--- src/rtl/spi_boot_loader_ctrl.sv ---
// spi_boot_loader_ctrl
// Turns header-framed 32-bit words from the SPI deserializer into ICCM/DCCM
// write transactions and holds the core in reset until loading is complete
// and boot is enabled.
//
// Ports:
//   clk_i, rst_i            clock, synchronous active-high reset
//   rx_spi_inst_i/valid_i   received SPI word and its single-cycle strobe
//   en_i                    boot enable level, honoured only once loading is done
//   mem_req_o/addr_o/wdata_o/mem_gnt_i/mem_rvalid_i  crossbar write port
//   system_rst_no           core reset, active-low
//   load_busy_o             a segment is in progress
//   load_done_o             last segment complete
//   err_o                   sticky protocol error (FIFO overflow or bad header)
//   words_written_o         saturating count of completed writes
module spi_boot_loader_ctrl #(
  parameter int unsigned            DATA_WIDTH = 32,
  parameter int unsigned            ADDR_WIDTH = 32,
  parameter logic [ADDR_WIDTH-1:0]  ICCM_BASE  = 32'h0000_0000,
  parameter logic [ADDR_WIDTH-1:0]  DCCM_BASE  = 32'h1000_0000,
  parameter int unsigned            FIFO_DEPTH = 2
) (
  input  logic                  clk_i,
  input  logic                  rst_i,
  input  logic [DATA_WIDTH-1:0] rx_spi_inst_i,
  input  logic                  rx_spi_valid_i,
  input  logic                  en_i,
  output logic                  mem_req_o,
  output logic [ADDR_WIDTH-1:0] mem_addr_o,
  output logic [DATA_WIDTH-1:0] mem_wdata_o,
  input  logic                  mem_gnt_i,
  input  logic                  mem_rvalid_i,
  output logic                  system_rst_no,
  output logic                  load_busy_o,
  output logic                  load_done_o,
  output logic                  err_o,
  output logic [15:0]           words_written_o
);

  localparam int unsigned PW = $clog2(FIFO_DEPTH);

  // S_REQ waits for a data word; S_ISSUE holds the request until granted.
  typedef enum logic [2:0] {
    S_HDR, S_REQ, S_ISSUE, S_RSP, S_DONE, S_RUN, S_ERR
  } state_t;

  state_t                state;
  logic [DATA_WIDTH-1:0] fifo_mem [FIFO_DEPTH];
  logic [PW:0]           wr_ptr, rd_ptr;
  logic                  fifo_empty, fifo_full;
  logic                  pop, push_ok, overflow;
  logic [DATA_WIDTH-1:0] head;
  logic [ADDR_WIDTH-1:0] seg_base;
  logic [15:0]           seg_len;
  logic [15:0]           idx;
  logic                  seg_last;
  logic                  rsp_early;

  always_comb begin
    fifo_empty = (wr_ptr == rd_ptr);
    fifo_full  = (wr_ptr[PW] != rd_ptr[PW]) && (wr_ptr[PW-1:0] == rd_ptr[PW-1:0]);
    head       = fifo_mem[rd_ptr[PW-1:0]];
    pop        = !fifo_empty && ((state == S_HDR) || (state == S_REQ));
    // After boot (and once errored) incoming words are simply discarded.
    push_ok    = rx_spi_valid_i && (state != S_RUN) && (state != S_ERR) && (!fifo_full || pop);
    overflow   = rx_spi_valid_i && (state != S_RUN) && (state != S_ERR) && fifo_full && !pop;
  end

  always_ff @(posedge clk_i) begin
    if (push_ok) fifo_mem[wr_ptr[PW-1:0]] <= rx_spi_inst_i;
  end

  always_ff @(posedge clk_i) begin
    if (rst_i) begin
      state           <= S_HDR;
      wr_ptr          <= '0;
      rd_ptr          <= '0;
      mem_req_o       <= 1'b0;
      mem_addr_o      <= '0;
      mem_wdata_o     <= '0;
      system_rst_no   <= 1'b0;
      load_busy_o     <= 1'b0;
      load_done_o     <= 1'b0;
      err_o           <= 1'b0;
      words_written_o <= '0;
      seg_base        <= '0;
      seg_len         <= '0;
      idx             <= '0;
      seg_last        <= 1'b0;
      rsp_early       <= 1'b0;
    end else begin
      if (push_ok) wr_ptr <= wr_ptr + 1'b1;
      if (pop)     rd_ptr <= rd_ptr + 1'b1;

      if (overflow) begin
        state       <= S_ERR;
        err_o       <= 1'b1;
        mem_req_o   <= 1'b0;
        load_busy_o <= 1'b0;
      end else begin
        case (state)
          S_HDR: if (!fifo_empty) begin
            if (head[29:16] != '0) begin
              state <= S_ERR;
              err_o <= 1'b1;
            end else if (head[15:0] == '0) begin
              if (head[31]) begin
                state       <= S_DONE;
                load_done_o <= 1'b1;
              end
            end else begin
              seg_last    <= head[31];
              seg_base    <= head[30] ? DCCM_BASE : ICCM_BASE;
              seg_len     <= head[15:0];
              idx         <= '0;
              load_busy_o <= 1'b1;
              state       <= S_REQ;
            end
          end
          S_REQ: if (!fifo_empty) begin
            mem_wdata_o <= head;
            mem_addr_o  <= seg_base + ADDR_WIDTH'({idx, 2'b00});
            mem_req_o   <= 1'b1;
            state       <= S_ISSUE;
          end
          S_ISSUE: if (mem_gnt_i) begin
            mem_req_o <= 1'b0;
            // A response arriving with the grant is remembered so RSP
            // completes after a single cycle.
            rsp_early <= mem_rvalid_i;
            state     <= S_RSP;
          end
          S_RSP: if (mem_rvalid_i || rsp_early) begin
            rsp_early <= 1'b0;
            idx       <= idx + 16'd1;
            if (words_written_o != 16'hFFFF) words_written_o <= words_written_o + 16'd1;
            if ((idx + 16'd1) == seg_len) begin
              load_busy_o <= 1'b0;
              if (seg_last) begin
                state       <= S_DONE;
                load_done_o <= 1'b1;
              end else begin
                state <= S_HDR;
              end
            end else begin
              state <= S_REQ;
            end
          end
          S_DONE: if (en_i) begin
            system_rst_no <= 1'b1;
            state         <= S_RUN;
          end
          default: ;
        endcase
      end
    end
  end

endmodule

--- config.mk ---
export PLATFORM = asap7
export DESIGN_NAME = spi_boot_loader_ctrl
export DESIGN_NICKNAME = d
export VERILOG_FILES = /design/src/rtl/spi_boot_loader_ctrl.sv
export SDC_FILE = /design/constraint.sdc
export NUM_CORES = 1
export LEC_CHECK = 0
export ABC_AREA = 1
export BUFFER_PORTS_ARGS = -buffer_cell BUFx2_ASAP7_75t_R
export CAP_MARGIN = 10
export CORE_MARGIN = 1
export CORE_UTILIZATION = 30
export CORNER = BC
export CTS_CLUSTER_DIAMETER = 5
export DETAILED_ROUTE_END_ITERATION = 7
export PLACE_DENSITY = 0.47
export RECOVER_POWER = 50
export SETUP_SLACK_MARGIN = 5.0
export SLEW_MARGIN = 20
export SYNTH_ARGS = -nofsm -noshare
export SYNTH_HDL_FRONTEND = slang
export SYNTH_SLANG_ARGS = --single-unit
--- constraint.sdc ---
# times in ps, capacitances in fF
create_clock -name clk_i -period 680 [get_ports clk_i]
set_input_delay 68 -clock clk_i [delete_from_list [all_inputs] [get_ports clk_i]]
set_output_delay 68 -clock clk_i [all_outputs]
set_load 1 [all_outputs]
==> results of run 1 <==
==> path summary, 6_finish.rpt <==
| path | startpoint | end | cells after the start |
|---|---|---|---|
| worst max-delay path | wr_ptr[0] | wr_ptr[1] | 7 |
| worst min-delay path | rx_spi_inst_i[28] | fifo_mem[1][28] | 2 |
| worst max register to register | wr_ptr[0] | wr_ptr[1] | 7 |
| worst min register to register | words_written_o[3] | words_written_o[3] | 1 |
==> cell families (layout without fill, tap and decap cells) <==
group | count (synthesis) | after routing | synth area share (%)
AO/OA/AOI/OAI | 311 | 311 | 24.0
XOR/XNOR | 10 | 10 | 1.22
buffers and inverters | 242 | 309 | 10.7
flip-flops | 177 | 177 | 38.9
other | 1 | 15 | 0.0330
AND/OR/NAND/NOR | 350 | 350 | 25.0
==> layout make-up <==
cell class | instances | area share [%]
Clock inverter | 13 | 1.48
Inverter | 163 | 4.96
Tie cell | 15 | 0.451
Multi-Input combinational cell | 671 | 45.7
Sequential cell | 177 | 35.5
Clock buffer | 19 | 2.70
Timing Repair Buffer | 114 | 6.09
Tap cell | 154 | 3.09
==> synth_stat cells (6+ instances only) <==
library cell  count  area (sq um)
DFFHQNx1        177          51.6
INVx1           158          6.91
OA21x2          148          15.1
NOR2x1          139          12.2
AO21x1           92          8.05
AND3x1           70          6.12
NAND2x1          68          5.95
BUFx2            63          4.59
AOI21x1          38          4.43
AND2x2           28          2.45
OAI21x1          25          2.92
NAND3x1          15          2.41
NOR3x1            7          1.12
XOR2x2            7          1.12
NOR2x2            6         0.875
==> through the flow <==
step | util (%) | setup WS, ps | instances | cell area [sq um]
after global routing | 33.4 | 233 | 1326 | 145
after global placement | 31.9 | 289 | 1292 | 139
after CTS | 33.3 | 286 | 1324 | 145
final | 33.4 | 258 | 1326 | 145
after floorplan | - | 434 | 1105 | 133
after detailed placement | 31.9 | 282 | 1292 | 139
==> metal layers <==
| metal | share of wire [%] | vias to the layer above | global-route usage (%) |
|---|---|---|---|
| M1 | - | 3587 | - |
| M2 | 46 | 4678 | 15.8 |
| M3 | 46 | 254 | 12.3 |
| M4 | 4.9 | 89 | 1.91 |
| M5 | 2.6 | 0 | 1.84 |
| M6 | 0 | 0 | 0 |
| M7 | 0 | - | 0 |
==> placed cells by master, fill, tap and decap left out, types with 2 or more instances in the layout <==
cell type	instances
AND2x2	28
AND3x1	70
AND5x1	2
AO21x1	92
AOI211x1	5
AOI21x1	38
BUFx10	16
BUFx16f	2
BUFx2	109
BUFx3	3
CKINVDCx8	2
DFFHQNx1	177
INVx1	157
INVx2	6
INVx5	6
INVx8	3
NAND2x1	68
NAND2x2	4
NAND3x1	16
NOR2x1	139
NOR2x2	6
NOR3x1	7
OA21x2	148
OAI21x1	25
OR2x2	4
OR3x1	2
OR4x1	2
TIELOx1	15
XNOR2x2	2
XOR2x2	7
==> power by group through the flow <==
stage | clock network, mW | registers [mW] | logic [mW]
after floorplan | 0 | 0.649 | 0.530
after global placement | 0 | 0.668 | 0.572
after detailed placement | 0 | 0.667 | 0.573
after CTS | 0.371 | 0.653 | 0.575
after global routing | 0.383 | 0.658 | 0.606
final | 0.364 | 0.652 | 0.573
==> sequential cells by signal, summed over array words and instances, names as in the netlist, named ones only <==
register	cells
system_rst_no	1
fifo_mem	64
idx	16
seg_base	1
seg_len	16
load_busy_o	1
load_done_o	1
rsp_early	1
wr_ptr	2
state	3
seg_last	1
err_o	1
mem_wdata_o	32
mem_addr_o	17
rd_ptr	2
words_written_o	16
mem_req_o	1
==> worst register-to-register path: stages (launching register included) <==
cell,delay [ps]
DFFHQNx1,92
XNOR2x2,39
AND3x1,22
INVx1,9
NAND2x1,15
NOR2x1,152
INVx1,59
OA21x2,26
==> metrics.txt, run 1 <==
status=finished, violations left; failing checks=max-capacitance violations, max-slew violations; Reg area=51.6 sq um; ANT cells=0; maximum vdd drop=0.00322 V; CP required=736 ps; WL final=2800 microns; Avg Cell Area, Syn=0.121 sq um; Core Rows=77; Reg power frac=41.0%; Hold WS=14.9 ps; CTS sink count=177; Vias=8608; DR pass1 iterations=3; port bufs=107; sequential fraction of the synthesis area=38.9%; die area=530 sq um; layout cell share with drive strength beyond 1=30.3%; total power=1.59 mW; cells resized by post-CTS repair=0; Most common cell on crit path=INVx1; Hold-fix buffers, CTS=0; Logic pwr share=36.1%; slowest stage delay, CP=152 ps; Setup crit start kind=flop; HP Class=input pin to flop; clk buf depth=2; DRC Markers=0; M3 WL post-DR=1290 microns; max-cap violation count=1; GRT Residual Overflow=0; nets@finish=1197; Post-Synthesis Cells=1091; CORE AREA=436 sq um; clock network power share=22.9%; Post-DRT Antenna Nets=0; ys async rst share=0%; Root Buffer=BUFx4; # fillers=2148; vias per cell=6.49; CP bufs+invs=2; worst-margin pin slew=422 ps; Top delay family on crit path=simple AND/OR/NAND/NOR gates; FF-to-FF setup slack=258 ps; first-pass GRT wire length=4330 microns; Final min period=422 ps; Post CTS Setup Buffer Count=0; Setup Crit Path Kind=flop to flop; die width=23.0 microns; pin count of the biggest net entering global routing=66; CP max-delay cell=NOR2x1; vias in the first global route=7993; total track usage=6.50%; Power Internal=1.02 mW; Leak Pwr=90.4 nW; Power Density=10900 nW/um^2; endpoints failing setup=0; Routed WL per cell=2.11 microns; Post-Route Skew=5.05 ps; crit-path cells=XNOR2x2 > AND3x1 > INVx1 > NAND2x1 > NOR2x1 > INVx1 > OA21x2; Final Hold Fails=0; DRT M2 WL=1300 microns; DIE HEIGHT=23.0 microns; CP arrival=478 ps; Crit Path Max Fanout=65; top_reg_cell synth=DFFHQNx1; depth of the CTS H-tree=4; Layout area overhead=9.71%; CTS tree=built; Ports=123; GPL Wtd Cong=0.531; area of the multi-input gates=66.5 sq um; synthesis-stage register bit count=177; Syn Std Cell Area=133 sq um; NetSw=0.564 mW; final worst-path cycle share=62.0%; Initial Util=30.4%; clock insertion delay at the later pin of the skew report=66 ps; Slew Viols, Final=66; CTS clk-pin slew, worst paths=16 ps; Netlist cell types=35; accumulated negative setup slack=0 ps; sw frac=35.5%; f_max=2370 MHz; routed wl M4=137 microns; CTS Buf Count=17; Max-slew headroom=-31.9%; DP Wirelength=2060 microns; Crit. End Element=flop; first-iteration detailed-routing DRC count=108; Warnings, synthesis=1; RSZ-0062 raised after global routing=no
(Power assumes the default switching activity.)
==> run 2: changes to the inputs <==
PLACE_DENSITY = 0.48   (was 0.47)
clock period = 370 ps   (was 680 ps; I/O delays follow)
==> run 2 against run 1 <==
  * The run now ends clean
  * Non-clock buffer count rose by 80
  * Worst hold slack got worse by 11 ps
  * Via count rose by 4.0%
  * Final cell count rose by 6.0%
==> metrics.txt, run 2 (synthesis results as in run 1) <==
Vias=8956; slowest stage delay, CP=71 ps; Setup Crit Path Kind=flop to flop; CP max-delay cell=NOR2x1; Crit Path Max Fanout=29; DIE HEIGHT=23.0 microns; depth of the CTS H-tree=4; Final Hold Fails=0; Initial Util=30.4%; final worst-path setup slack=53.3 ps; CTS Buf Count=17; layout cell share with drive strength beyond 1=34.7%; routed wl M4=150 microns; CORE AREA=436 sq um; f_max=3160 MHz; DRT M2 WL=1310 microns; max reg flops=64; RSZ-0062 raised after global routing=no; GRT Residual Overflow=0; Power Density=19600 nW/um^2; worst slack, placed=65.6 ps; ANT cells=0; Ports=123; Layout area overhead=14.7%; M3 WL post-DR=1330 microns; die area=530 sq um; total track usage=6.73%; clock insertion delay at the later pin of the skew report=68 ps; Final min period=317 ps; nets@finish=1277; Top delay family on crit path=simple AND/OR/NAND/NOR gates; CP bufs+invs=3; GPL Wtd Cong=0.547; Post CTS Setup Buffer Count=0; vias in the first global route=8354; status=finished clean; CTS sink count=177; max-cap violation count=0; Post-DRT Antenna Nets=0; Root Buffer=BUFx4; first-iteration detailed-routing DRC count=112; FF-to-FF setup slack=53 ps; DRC Markers=0; WL final=2880 microns; endpoints failing setup=0; max layer used=M5; commonest non-fill, non-tap cell in the layout=BUFx2; most frequent cells in the layout=BUFx2, DFFHQNx1, INVx1; vias per cell=6.37; die width=23.0 microns; crit-path cells=NAND2x1 > AND3x1 > INVx1 > NAND2x1 > NOR2x1 > BUFx3 > NOR2x1 > AO21x1 > BUFx2; Max-slew headroom=40.5%; Setup crit start kind=flop; Leak Pwr=94.1 nW; DP Wirelength=2090 microns; CP arrival=376 ps; worst-margin pin slew=190 ps; Crit. End Element=flop; first-pass GRT wire length=4450 microns; CP required=429 ps; accumulated negative setup slack=0 ps; Routed WL per cell=2.05 microns; Post-Route Skew=5.15 ps; CTS clk-pin slew, worst paths=14 ps; DR pass1 iterations=4; clk buf depth=2; Slew Viols, Final=0; final worst-path cycle share=85.6%; maximum vdd drop=0.00433 V; CTS tree=built; HP Class=input pin to flop; port bufs=107; Core Rows=77; pin count of the biggest net entering global routing=50
==> run 2: cell types whose count changed in the layout (fill, tap and decap cells not counted), sizes merged <==
cell | previous run | this run
BUF | 133 | 213
INV | 173 | 170
CKINVDC | 3 | 6
==> run 2: power breakdown <==
part           leakage (nW)  switching, mW  internal (mW)  total, mW
Clock                  5.43          0.339          0.362      0.701
Sequential             28.4          0.115           1.06       1.18
Combinational          60.3          0.598          0.497       1.09
Total                  94.1           1.05           1.92       2.98
==> run 2: path summary, 6_finish.rpt <==
| path | endpoint | from | cells past startpoint |
|---|---|---|---|
| max | fifo_mem[1][29] | state[1] | 9 |
| min | words_written_o[11] | rst_i | 2 |
| max reg2reg | fifo_mem[1][29] | state[1] | 9 |
| min reg2reg | mem_wdata_o[18] | mem_wdata_o[18] | 1 |
==> run 2: metal layers <==
| metal | vias to the layer above | global-route usage (%) |
|---|---|---|
| M7 | - | 0 |
| M6 | 0 | 0 |
| M5 | 0 | 1.88 |
| M4 | 93 | 2.42 |
| M3 | 286 | 12.6 |
| M2 | 4830 | 16.1 |
| M1 | 3747 | - |
==> run 2: worst register-to-register path: stages, from the launching register on <==
cell	delay, ps
DFFHQNx1	55
NAND2x1	26
AND3x1	25
INVx1	10
NAND2x1	16
NOR2x1	71
BUFx3	67
NOR2x1	13
AO21x1	13
BUFx2	13
==> run 2: stage by stage <==
step / hold slack, ps / cell area [sq um] / util [%] / cells / power (mW)
after floorplan: 35.1 / 133 / - / 1105 / 2.17
after detailed placement: 36.2 / 140 / 32.1 / 1301 / 2.29
after CTS: 0.112 / 152 / 34.9 / 1404 / 3.00
after global routing: 0.573 / 152 / 34.9 / 1406 / 3.08
after global placement: 36.2 / 140 / 32.1 / 1301 / 2.29
final: 3.79 / 152 / 34.9 / 1406 / 2.98
==> run 2: final cells by class <==
cell class | instances | area [sq um]
clock buffer | 19 | 4.24
clock inverter | 13 | 2.77
fill | 2233 | 284
inverter | 163 | 7.20
multi-input combinational | 671 | 66.6
sequential | 177 | 51.6
tap | 154 | 4.49
tie | 15 | 0.656
timing repair buffer | 194 | 14.4
==> run 2: repair_timing <==
item	4_1_cts	5_1_grt
hold buffers	71	2
gates resized for setup	0	0
endpoints found under the hold margin	67	2
==> run 3: changes to the inputs <==
CORE_ASPECT_RATIO = 0.75   (was unset)
SKIP_LAST_GASP = 1   (was unset)
==> run 3 against run 2 <==
  * Via count rose by 0.29%
  * Final cell count decreased by 3.1%
  * Largest power group unchanged
  * Count of clock-buffer cells in the layout increased by 3
  * Global-route usage barely moved
  * Wire length rose by 2.0%
  * Combinational power hardly changed
  * Non-clock buffer count down 23
  * Final area fell by 0.77%
  * Die area up 0.16%
==> metrics.txt, run 3 (synthesis results as in run 1) <==
status=finished clean; Post-DRT Antenna Nets=0; Logic pwr share=34.9%; endpoints failing setup=0; sw frac=33.9%; DRT M2 WL=1410 microns; pin count of the biggest net entering global routing=93; clock insertion delay at the later pin of the skew report=65 ps; Ports=123; CTS Buf Count=17; GPL Wtd Cong=0.558; total power=3.13 mW; DP Wirelength=2120 microns; GRT Residual Overflow=0; Crit Path Max Fanout=12; Initial Util=30.3%; clk buf depth=2; final worst-path cycle share=83.4%; CTS sink count=177; total track usage=6.77%; vias per cell=6.59; CTS tree=built; Vias=8982; die width=26.3 microns; depth of the CTS H-tree=4; ANT cells=0; FF-to-FF setup slack=61 ps; Layout area overhead=13.8%; Post-Route Skew=9.10 ps; Max-slew headroom=23.8%; Final Hold Fails=0; Crit. End Element=flop; die area=531 sq um; accumulated negative setup slack=0 ps; Reg area=51.6 sq um; RSZ-0062 raised after global routing=no; CORE AREA=438 sq um; clock network power share=27.0%; Power Density=20700 nW/um^2; # fillers=2190; most frequent cells in the layout=DFFHQNx1, BUFx2, INVx1; Power Internal=2.07 mW; CP arrival=358 ps; max reg flops=64; max layer used=M5; Setup crit start kind=flop; Post CTS Setup Buffer Count=0; first-iteration detailed-routing DRC count=176; CTS clk-pin slew, worst paths=13 ps; routed wl M4=147 microns; final worst-path setup slack=61.4 ps; first-pass GRT wire length=4490 microns; Core Rows=67; worst-margin pin slew=244 ps; port bufs=107; layout cell share with drive strength beyond 1=33.6%; f_max=3240 MHz; worst slack, placed=68.0 ps; M3 WL post-DR=1280 microns; WL final=2940 microns; maximum vdd drop=0.00596 V; Slew Viols, Final=0; max-cap violation count=0; DR pass1 iterations=3; nets@finish=1254; Setup Crit Path Kind=flop to flop; Reg power frac=38.1%; CP required=419 ps; DRC Markers=0; HP Class=input pin to flop; Hold WS=2.02 ps; area of the multi-input gates=66.7 sq um; Final min period=309 ps; Routed WL per cell=2.15 microns; Root Buffer=BUFx8; commonest non-fill, non-tap cell in the layout=DFFHQNx1; NetSw=1.06 mW; vias in the first global route=8313; Leak Pwr=95.1 nW; DIE HEIGHT=20.2 microns
## run 3: changes by cell type in the layout (fill, tap and decap cells not counted), sizes merged
cell,change
CKINVDC,-3
BUF,-20
## run 3: critical path, stage by stage, from the launching register on
cell and delay [ps]:
DFFHQNx1 53, INVx1 26, NAND2x1 15, NOR2x1 20, INVx1 19, OR3x1 44, AOI21x1 47, INVx1 30
OR3x1 31, AOI21x1 10
## run 3: layout make-up
| cell class | instances | share of cell area, % |
|---|---|---|
| repair buffers | 171 | 8.51 |
| well taps | 134 | 2.59 |
| multi-input cells | 671 | 44.2 |
| clock inverters | 10 | 1.11 |
| clock buffers | 22 | 4.14 |
| flip-flops and latches | 177 | 34.2 |
| inverters | 163 | 4.78 |
| tie cells | 15 | 0.435 |
## run 3: power groups by stage
stage	clock [mW]	sequential (mW)	combinational, mW
global placement	0	1.22	1.08
finish	0.844	1.19	1.09
floorplan	0	1.19	0.974
CTS	0.860	1.19	1.10
global route	0.881	1.20	1.15
detailed placement	0	1.22	1.08
## run 3: stage by stage
step	instance area [sq um]	cells	utilization (%)
2_1_floorplan	133	1105	-
3_3_place_gp	139	1279	31.8
3_5_place_dp	139	1279	31.8
4_1_cts	151	1362	34.5
5_1_grt	151	1363	34.5
6_report	151	1363	34.5
## run 3: path summary, 6_finish.rpt
kind,endpoint,from,cells past startpoint
worst max-delay path,words_written_o[5],state[0],9
worst min-delay path,fifo_mem[1][13],rx_spi_inst_i[13],3
worst max register to register,words_written_o[5],state[0],9
worst min register to register,words_written_o[5],words_written_o[5],1
## run 3: routing by layer
| metal | global-route usage (%) | up-vias |
|---|---|---|
| M1 | - | 3700 |
| M2 | 17.3 | 4850 |
| M3 | 12.1 | 323 |
| M4 | 2.12 | 109 |
| M5 | 1.69 | 0 |
| M6 | 0 | 0 |
| M7 | 0 | - |
## run 3: timing repair
| action | 4_1_cts | 5_1_grt |
|---|---|---|
| gates resized for setup | 0 | 0 |
| endpoints found under the hold margin | 57 | 1 |
| hold buffers | 51 | 1 |
